File: src/rtl/ram_sync_init.sv
// rtl/ram_sync_init.sv - single-port sync RAM with req/ready handshake and hardware init sweep.
// Optional per-word even parity with error injection when RAM_PARITY_EN is defined.
module ram_sync_init #(
  parameter int DATA_WIDTH    = 8,
  parameter int ADDR_WIDTH    = 4,
  parameter int DEPTH         = 16,
  parameter int WRITE_THROUGH = 0,
  parameter logic [DATA_WIDTH-1:0] INIT_VALUE = '0
) (
  input  logic                  clk_2,
  input  logic                  reset,
  input  logic                  clear,
  input  logic                  req,
  input  logic                  we,
  input  logic [ADDR_WIDTH-1:0] addr,
  input  logic [DATA_WIDTH-1:0] wdata,
`ifdef RAM_PARITY_EN
  input  logic                  err_inject,
  output logic                  parity_err,
`endif
  output logic                  ready,
  output logic                  busy,
  output logic                  rvalid,
  output logic [DATA_WIDTH-1:0] rdata,
  output logic                  addr_err
);

  typedef enum logic {S_INIT, S_IDLE} state_t;

  // One extra bit lets a sweep over 2**ADDR_WIDTH words finish without wrapping.
  localparam logic [ADDR_WIDTH:0] DEPTH_L = (ADDR_WIDTH+1)'(DEPTH);
  localparam logic [ADDR_WIDTH:0] LAST_L  = (ADDR_WIDTH+1)'(DEPTH - 1);

  state_t                state;
  logic [ADDR_WIDTH:0]   init_addr;
  logic [DATA_WIDTH-1:0] mem [DEPTH];

  logic                  accept;
  logic                  in_range;
  logic                  mem_we;
  logic [ADDR_WIDTH-1:0] mem_waddr;
  logic [DATA_WIDTH-1:0] mem_wdata;

  assign ready    = (state == S_IDLE) && !clear;
  assign accept   = req && ready;
  assign in_range = {1'b0, addr} < DEPTH_L;

`ifdef RAM_PARITY_EN
  logic par_mem [DEPTH];
  logic mem_wpar;
`endif

  always_comb begin
    mem_we    = 1'b0;
    mem_waddr = addr;
    mem_wdata = wdata;
`ifdef RAM_PARITY_EN
    mem_wpar  = (^wdata) ^ err_inject;
`endif
    if (state == S_INIT) begin
      mem_we    = 1'b1;
      mem_waddr = init_addr[ADDR_WIDTH-1:0];
      mem_wdata = INIT_VALUE;
`ifdef RAM_PARITY_EN
      mem_wpar  = ^INIT_VALUE;
`endif
    end else if (accept && we && in_range) begin
      mem_we = 1'b1;
    end
  end

  // Storage is never reset; the init sweep is what defines its contents.
  always_ff @(posedge clk_2) begin
    if (mem_we) begin
      mem[mem_waddr] <= mem_wdata;
`ifdef RAM_PARITY_EN
      par_mem[mem_waddr] <= mem_wpar;
`endif
    end
  end

  always_ff @(posedge clk_2 or negedge reset) begin
    if (!reset) begin
      state      <= S_INIT;
      init_addr  <= '0;
      busy       <= 1'b1;
      rvalid     <= 1'b0;
      rdata      <= '0;
      addr_err   <= 1'b0;
`ifdef RAM_PARITY_EN
      parity_err <= 1'b0;
`endif
    end else begin
      rvalid     <= 1'b0;
      addr_err   <= 1'b0;
`ifdef RAM_PARITY_EN
      parity_err <= 1'b0;
`endif
      case (state)
        S_INIT: begin
          init_addr <= init_addr + 1'b1;
          if (init_addr == LAST_L) begin
            state <= S_IDLE;
            busy  <= 1'b0;
          end
        end
        S_IDLE: begin
          if (clear) begin
            state     <= S_INIT;
            init_addr <= '0;
            busy      <= 1'b1;
          end else if (accept) begin
            addr_err <= !in_range;
            if (!we) begin
              rvalid <= 1'b1;
              rdata  <= in_range ? mem[addr] : '0;
`ifdef RAM_PARITY_EN
              parity_err <= in_range && ((^mem[addr]) ^ par_mem[addr]);
`endif
            end else if (WRITE_THROUGH != 0) begin
              rvalid <= 1'b1;
              rdata  <= wdata;
            end
          end
        end
        default: begin
          state <= S_INIT;
          busy  <= 1'b1;
        end
      endcase
    end
  end

endmodule

File: config.mk
export PLATFORM = ihp-sg13g2
export DESIGN_NAME = ram_sync_init
export DESIGN_NICKNAME = d
export VERILOG_FILES = /design/src/rtl/ram_sync_init.sv
export SDC_FILE = /design/constraint.sdc
export NUM_CORES = 1
export LEC_CHECK = 0
export ABC_AREA = 0
export BUFFER_PORTS_ARGS = -buffer_cell sg13g2_buf_2
export CORE_UTILIZATION = 55
export DETAILED_ROUTE_END_ITERATION = 8
export PLACE_DENSITY = 0.78
export SETUP_SLACK_MARGIN = 0.05
export SYNTH_ARGS = -nofsm -noshare
export SYNTH_HDL_FRONTEND = slang
export SYNTH_SLANG_ARGS = --single-unit
export TNS_END_PERCENT = 30
File: constraint.sdc
create_clock -name clk_2 -period 1.4 [get_ports clk_2]
set_clock_uncertainty 0.1 [all_clocks]
set_input_delay 0.35 -clock clk_2 [delete_from_list [all_inputs] [get_ports clk_2]]
set_output_delay 0.35 -clock clk_2 [all_outputs]
set_load 0.005 [all_outputs]
File: ihp-sg13g2_excerpts/config.mk
# From ihp-sg13g2/config.mk (excerpt)
# A value set with ?= is a default, which the design's own settings replace.
export DONT_USE_CELLS += \
sg13g2_lgcp_1 \
sg13g2_sighold \
sg13g2_slgcp_1 \
sg13g2_dfrbp_2
export MIN_ROUTING_LAYER    ?= Metal2
export MAX_ROUTING_LAYER    ?= Metal5
File: ihp-sg13g2_excerpts/tech.lef
# From ihp-sg13g2/lef/sg13g2_tech.lef (excerpt)
LAYER Metal2
  TYPE ROUTING ;
  DIRECTION VERTICAL ;
  PITCH 0.48 ;
  WIDTH 0.20 ;
END Metal2
LAYER Metal3
  TYPE ROUTING ;
  DIRECTION HORIZONTAL ;
  PITCH 0.42 ;
  WIDTH 0.20 ;
END Metal3
LAYER Metal4
  TYPE ROUTING ;
  DIRECTION VERTICAL ;
  PITCH 0.48 ;
  WIDTH 0.20 ;
END Metal4
LAYER Metal5
  TYPE ROUTING ;
  DIRECTION HORIZONTAL ;
  PITCH 0.42 ;
  WIDTH 0.20 ;
END Metal5
# From ihp-sg13g2/lef/sg13g2_stdcell.lef (excerpt)
SITE CoreSite
  CLASS CORE ;
  SIZE 0.48 BY 3.78 ;
END CoreSite
File: ihp-sg13g2_excerpts/setRC.tcl
# From ihp-sg13g2/setRC.tcl (excerpt)
# Resistance in kohm and capacitance in pF, per um of wire. Final timing uses extracted values instead.
set_layer_rc -layer Metal2 -resistance 2.53519E-03 -capacitance 1.69121E-04
set_layer_rc -layer Metal3 -resistance 1.54329E-03 -capacitance 1.82832E-04
set_layer_rc -layer Metal4 -resistance 6.31424E-04 -capacitance 1.66454E-04
set_layer_rc -layer Metal5 -resistance 6.84051E-04 -capacitance 8.57431E-05
set_wire_rc -signal -resistance 2.07259E-03 -capacitance 1.73072E-04
set_wire_rc -clock -resistance 2.48603E-03 -capacitance 1.44812E-04
File: ihp-sg13g2_excerpts/cells.lib
/* Parts of the Liberty data used for synthesis and timing (excerpt, values as in the source). It
   holds, for a selection of cell families, the type with the most instances after synthesis. Some
   cells of the worst setup path after layout are included. Some of that path's arcs have their
   delay table, with only the index points near the path's slews and loads. Where several tables fit
   an arc's edges, the slowest sets its delay; tables that set no delay on this path are left out.
   Everything else is left out. */
/* ihp-sg13g2/lib/sg13g2_stdcell_typ_1p20V_25C.lib */
library (sg13g2_stdcell_typ_1p20V_25C) {
  delay_model : table_lookup;
  capacitive_load_unit (1,pf);
  leakage_power_unit : "1pW";
  time_unit : "1ns";
  voltage_unit : "1V";
  nom_temperature : 25;
  nom_voltage : 1.2;
  operating_conditions (sg13g2_stdcell_typ_1p20V_25C) {
    process : 1;
    temperature : 25;
    voltage : 1.2;
  }
  lu_table_template (TIMING_DELAY_7x7ds1) {
    variable_1 : input_net_transition;
    variable_2 : total_output_net_capacitance;
  }
  cell (sg13g2_a22oi_1) {
    area : 10.8486;
    pin (Y) {
      direction : "output";
      function : "!((A1*A2)+(B1*B2))";
      timing () {
        related_pin : "B1";
        timing_sense : negative_unate;
        timing_type : combinational;
        when : "(A1 * !A2)";
        cell_rise (TIMING_DELAY_7x7ds1) {
          index_1 ("0.0186, 0.0966");
          index_2 ("0.001, 0.0234");
          values ( \
            "0.0570122, 0.189285", \
            "0.0875936, 0.225227" \
          );
        }
      }
    }
    pin (A1) {
      direction : "input";
      capacitance : 0.00310361;
      rise_capacitance : 0.00308057;
      fall_capacitance : 0.00312665;
    }
    pin (A2) {
      direction : "input";
      capacitance : 0.00309569;
      rise_capacitance : 0.00314706;
      fall_capacitance : 0.00304433;
    }
    pin (B1) {
      direction : "input";
      capacitance : 0.00303787;
      rise_capacitance : 0.00317505;
      fall_capacitance : 0.0029007;
    }
    pin (B2) {
      direction : "input";
      capacitance : 0.00301539;
      rise_capacitance : 0.00307879;
      fall_capacitance : 0.002952;
    }
  }
  cell (sg13g2_buf_2) {
    area : 9.072;
    cell_leakage_power : 181.545;
    pin (X) {
      direction : "output";
      function : "A";
    }
    pin (A) {
      direction : "input";
      capacitance : 0.00261926;
      rise_capacitance : 0.002663;
      fall_capacitance : 0.00257552;
    }
  }
  cell (sg13g2_buf_8) {
    area : 23.5872;
    pin (X) {
      direction : "output";
      function : "A";
      timing () {
        related_pin : "A";
        timing_sense : positive_unate;
        timing_type : combinational;
        cell_rise (TIMING_DELAY_7x7ds1) {
          index_1 ("0.0186, 0.0966, 0.174");
          index_2 ("0.001, 0.1872, 0.312");
          values ( \
            "0.0558704, 0.128711, 0.172578", \
            "0.0936785, 0.167695, 0.211413", \
            "0.118276, 0.194256, 0.23788" \
          );
        }
      }
    }
    pin (A) {
      direction : "input";
      capacitance : 0.00856578;
      rise_capacitance : 0.00870885;
      fall_capacitance : 0.00842272;
    }
  }
  cell (sg13g2_dfrbpq_1) {
    area : 48.9888;
    cell_leakage_power : 510.516;
    pin (Q) {
      direction : "output";
      function : "IQ";
    }
    pin (CLK) {
      direction : "input";
      capacitance : 0.00276968;
      rise_capacitance : 0.00296935;
      fall_capacitance : 0.00253673;
    }
    pin (D) {
      direction : "input";
      capacitance : 0.00141962;
      rise_capacitance : 0.00140953;
      fall_capacitance : 0.00142972;
    }
    pin (RESET_B) {
      direction : "input";
      capacitance : 0.00508666;
      rise_capacitance : 0.00509659;
      fall_capacitance : 0.00507838;
    }
    ff (IQ,IQN) {
      clear : "RESET_B'";
      clocked_on : "CLK";
      next_state : "D";
    }
  }
  cell (sg13g2_dfrbpq_2) {
    area : 50.8032;
    pin (Q) {
      direction : "output";
      function : "IQ";
      timing () {
        related_pin : "CLK";
        timing_sense : non_unate;
        timing_type : rising_edge;
        cell_rise (TIMING_DELAY_7x7ds1) {
          index_1 ("0.0186, 0.0966");
          index_2 ("0.001, 0.0468");
          values ( \
            "0.167479, 0.239245", \
            "0.205028, 0.276785" \
          );
        }
      }
    }
    pin (CLK) {
      direction : "input";
      capacitance : 0.00277906;
      rise_capacitance : 0.00297907;
      fall_capacitance : 0.00254571;
    }
    pin (D) {
      direction : "input";
      capacitance : 0.00142328;
      rise_capacitance : 0.00141333;
      fall_capacitance : 0.00143324;
    }
    pin (RESET_B) {
      direction : "input";
      capacitance : 0.00513072;
      rise_capacitance : 0.00514108;
      fall_capacitance : 0.00512209;
    }
    ff (IQ,IQN) {
      clear : "RESET_B'";
      clocked_on : "CLK";
      next_state : "D";
    }
  }
  cell (sg13g2_mux2_1) {
    area : 18.144;
    cell_leakage_power : 246.339;
    pin (X) {
      direction : "output";
      function : "(!S*A0)+(S*A1)";
      timing () {
        related_pin : "S";
        timing_sense : negative_unate;
        timing_type : combinational;
        when : "(A0 * !A1)";
        cell_fall (TIMING_DELAY_7x7ds1) {
          index_1 ("0.0186, 0.0966");
          index_2 ("0.001, 0.0234");
          values ( \
            "0.138607, 0.204684", \
            "0.171992, 0.237997" \
          );
        }
      }
    }
    pin (A0) {
      direction : "input";
      capacitance : 0.00278055;
      rise_capacitance : 0.00282301;
      fall_capacitance : 0.00273808;
    }
    pin (A1) {
      direction : "input";
      capacitance : 0.00288461;
      rise_capacitance : 0.0029269;
      fall_capacitance : 0.00284232;
    }
    pin (S) {
      direction : "input";
      capacitance : 0.00505031;
      rise_capacitance : 0.00509659;
      fall_capacitance : 0.00500403;
    }
  }
  cell (sg13g2_nand2b_2) {
    area : 14.5152;
    pin (Y) {
      direction : "output";
      function : "!(!A_N*B)";
      timing () {
        related_pin : "A_N";
        timing_sense : positive_unate;
        timing_type : combinational;
        cell_rise (TIMING_DELAY_7x7ds1) {
          index_1 ("0.174, 0.3294");
          index_2 ("0.001, 0.0468");
          values ( \
            "0.133942, 0.204032", \
            "0.172589, 0.24539" \
          );
        }
      }
    }
    pin (A_N) {
      direction : "input";
      capacitance : 0.00219968;
      rise_capacitance : 0.00223209;
      fall_capacitance : 0.00216728;
    }
    pin (B) {
      direction : "input";
      capacitance : 0.00561566;
      rise_capacitance : 0.00570838;
      fall_capacitance : 0.00552294;
    }
  }
  cell (sg13g2_nor2_1) {
    area : 7.2576;
    pin (Y) {
      direction : "output";
      function : "!(A+B)";
      timing () {
        related_pin : "A";
        timing_sense : negative_unate;
        timing_type : combinational;
        cell_fall (TIMING_DELAY_7x7ds1) {
          index_1 ("0.0186, 0.0966, 0.174");
          index_2 ("0.001, 0.0234");
          values ( \
            "0.025147, 0.0766595", \
            "0.0514367, 0.123247", \
            "0.0665129, 0.158645" \
          );
        }
      }
    }
    pin (A) {
      direction : "input";
      capacitance : 0.00304068;
      rise_capacitance : 0.00301218;
      fall_capacitance : 0.00306918;
    }
    pin (B) {
      direction : "input";
      capacitance : 0.00291906;
      rise_capacitance : 0.00299277;
      fall_capacitance : 0.00284534;
    }
  }
}
[Cells and area after synthesis, for the excerpt's cell types]
Instances and area
  dfrbpq_1: number 144, area of all instances 7054.4 um2
  mux2_1: number 144, area of all instances 2612.7 um2
  buf_2: number 25, area of all instances 226.8 um2
  nor2_1: number 14, area of all instances 101.6 um2
  a22oi_1: number 6, area of all instances 65.1 um2
  buf_8: number 4, area of all instances 94.3 um2
  nand2b_2: number 4, area of all instances 58.1 um2
  other types (22): number 152, area of all instances 2264.4 um2
  total: number 493, area of all instances 12477.4 um2

[Worst setup path after layout, arc by arc]
Extracted parasitics: loads include the wires, and delays are computed at the effective capacitance, not at the whole load.
Launch
  kind: register -> register
  clock arrival at the launching flip-flop: 0.3645 ns
Arcs
  dfrbpq_2: arc CLK->Q, edges rise->rise, wire delay to the input 0.0000 ns, slew at the input 0.0234 ns, load 0.0257 pF, cell delay 0.2084 ns
  buf_2: arc A->X, edges rise->rise, wire delay to the input 0.0003 ns, slew at the input 0.0637 ns, load 0.0516 pF, cell delay 0.1544 ns
  nor2_1: arc A->Y, edges rise->fall, wire delay to the input 0.0007 ns, slew at the input 0.1118 ns, load 0.0091 pF, cell delay 0.0818 ns
  a22oi_1: arc B1->Y, edges fall->rise, wire delay to the input 0.0001 ns, slew at the input 0.0568 ns, load 0.0228 pF, cell delay 0.2032 ns
  nand2b_2: arc A_N->Y, edges rise->rise, wire delay to the input 0.0003 ns, slew at the input 0.2212 ns, load 0.0226 pF, cell delay 0.1790 ns
  buf_8: arc A->X, edges rise->rise, wire delay to the input 0.0001 ns, slew at the input 0.0659 ns, load 0.0707 pF, cell delay 0.1047 ns
  mux2_1: arc S->X, edges rise->fall, wire delay to the input 0.0028 ns, slew at the input 0.0487 ns, load 0.0097 pF, cell delay 0.1770 ns
At the end point
  arrival time: 1.4776 ns
  data required time: 1.5414 ns
  setup slack: 0.0638 ns

==> metrics.txt <==
status=complete, but fails checks; failing checks=fanout limit; max-fanout violation count=1; max frequency=between 700 and 800 MHz; Syn Area/Cell=25.3 um^2; Fin. Hold Viols=0; setup ws final=between 0.06 and 0.07 ns; maximum fanout along the worst path=8; crit end category=flip-flop; Top Ports=29; reg2reg end=mem[12][6]; Detailed Route WL=22.0 mm; launch point of the worst path=state; detailed-route via count=4436; first-pass GRT wire length=between 30 and 40 mm; full die area=approximately 34000 um^2; root buf cell=buf_8; drt drc=0; HP Class=in -> async; Synth cell types=29; leakage=528 nW; setup repair after global routing missed its margin=true; final count of pins violating max slew=0; pre-CTS setup slack=-0.128 ns; grt total ovfl=0; CP required=between 1.5 and 2 ns; die width=186 um; routability cong.=between 0.4 and 0.5; sequential element share of the synthesized area=a little under three fifths; fraction of layout cells with a size suffix above 1=17.3%; Worst R2R Setup Slack=0.06 ns; Final Critical Period=1.34 ns; largest net degree at the start of global routing=17; yosys warns=1; cell area after synthesis=around 12000 um^2; register bit count reported by yosys=between 100 and 150; worst-case reg-to-reg path depth=6; num rows=39; initial core utilization=around 56%; crit start category=flip-flop; routed len/inst=between 20 and 30 um; Clk Latency, worst-skew pair=between 0.3 and 0.4 ns; Mapped Cells=slightly below 500; path type of the worst setup path=reg -> reg; r2r startpoint=state; CTS Sinks=approximately 140; Final Power=between 0.015 and 0.02 W; worst slew pin tran=~0.27 ns; Area Overhead vs Synth=26.4%; Power Density=986 nW/um^2; 1st-iter DRT viols=just over 200; TNS Setup=0 ns; CP endpoint=mem[12][6]; Core Region=between 20000 and 25000 um^2; initial antenna violation count=0; Peak VDD IR=around 0.0095 V; GRT Total Usage=8.99%; Worst-path clk slew=approximately 0.030 ns; Nets=approximately 750; CTS tree=done; slew margin rel.=between 80 and 90%; DRT antenna net count=0; post-route clock period utilization=around 95%; hpwl dp=around 16 mm; tapcell count=0; First-pass DRT Iterations=4; WP data arrival=1.48 ns; Antenna Cells=0; drt via density=slightly below 6; PortBufs=27; CTS buffer count=49; Max-Cap Viols=0; vias in the first global route=4834; chip height=around 190 um; H-tree depth=5; Max clock buf depth=3; Setup Viol. Count Final=0
cell type report:
type | instances | area (um^2)
multi-input combinational | 285 | 4800
clock buffer | 49 | 1500
clock inverter | 16 | 87.1
inverter | 11 | 61.7
tie | 129 | 936
sequential | 144 | 7060
timing repair buffer | 117 | 1330
fill | 898 | 6380
stage by stage:
step / utilization, % / area (um^2) / cells / hold WS (ns)
6_report: 71.2 / 15800 / 751 / 0.0828
3_5_place_dp: 63.9 / 14100 / 685 / 0.199
5_1_grt: 71.2 / 15800 / 751 / 0.0560
3_3_place_gp: 63.9 / 14100 / 685 / 0.195
4_1_cts: 71.1 / 15800 / 751 / 0.0664
2_1_floorplan: - / 13400 / 620 / 0.181
routing by layer:
metal	up-vias	wire length [um]	GRT usage, %
Metal1	2272	-	-
Metal2	2064	11800	23.0
Metal3	100	9310	13.5
Metal4	0	895	0.430
Metal5	-	0	0
worst min path at each step:
stage	to	slack, ns	cells past startpoint
global route	rdata[5]	0.06	1
global placement	busy	0.20	2
detailed placement	rdata[2]	0.20	2
CTS	rdata[5]	0.07	1
finish	rdata[5]	0.08	1
floorplan	busy	0.18	2
state kept, by name, indices dropped and copies added (netlist names):
name       count
init_addr      5
rdata          8
busy           1
mem          128
rvalid         1
state          1
layout by cell type, fill, tap and decap left out, drive strengths merged:
cell    count
nor3        4
xnor2       2
o21ai      13
nand2b      9
dfrbpq    144
a22oi       6
or2        13
nand4       3
tiehi     128
mux4       29
buf       166
tielo       1
a221oi      4
a21oi       6
inv        27
nor2b       8
xor2        2
and2        8
nand3b      2
mux2      144
nor2       14
nand3       6
nand2      12
critical path, cell delays in order, from the launching register on:
cell      delay, ns
dfrbpq_2       0.21
buf_2          0.15
nor2_1         0.08
a22oi_1        0.20
nand2b_2       0.18
buf_8          0.10
mux2_1         0.18
power by group:
part / switching (W) / internal (W)
Combinational: 0.00117 / 0.00181
Sequential: 0.000448 / 0.00721
Clock: 0.00148 / 0.00342
Total: 0.00311 / 0.0124
Yosys cell counts (all sizes together):
library cell,number,area share [%]
dfrbpq,144,57
mux2,144,21
buf,51,4.6
mux4,29,8.9
nor2,14,0.81
o21ai,13,0.95
or2,13,0.95
nand2,12,0.70
inv,11,0.49
nand2b,9,0.83
and2,8,0.58
nor2b,8,0.61
a21oi,6,0.44
a22oi,6,0.52
nand3,6,0.44
a221oi,4,0.47
nor3,4,0.29
nand4,3,0.26
nand3b,2,0.20
xnor2,2,0.23
xor2,2,0.23
tiehi,1,0.058
tielo,1,0.058
timing repair:
| item | CTS | global route |
|---|---|---|
| setup buffers | 1 | 0 |
| gates resized for setup | 3 | 4 |
| setup endpoints to repair | 62 | 65 |
| hold buffers | 0 | 0 |
| pin swaps | 0 | 0 |
kinds of logic (layout without fill, tap and decap cells):
logic type	after synthesis	count (layout)	share of synthesized area [%]
other	2	129	0.116
muxes	173	173	29.8
DFF	144	144	56.5
and+or+nand+nor	79	79	5.67
AOI/OAI and AO/OA	29	29	2.37
xor gates and xnor gates	4	4	0.465
buffers and inverters	62	193	5.05
Power figures use the tool's default switching activity.
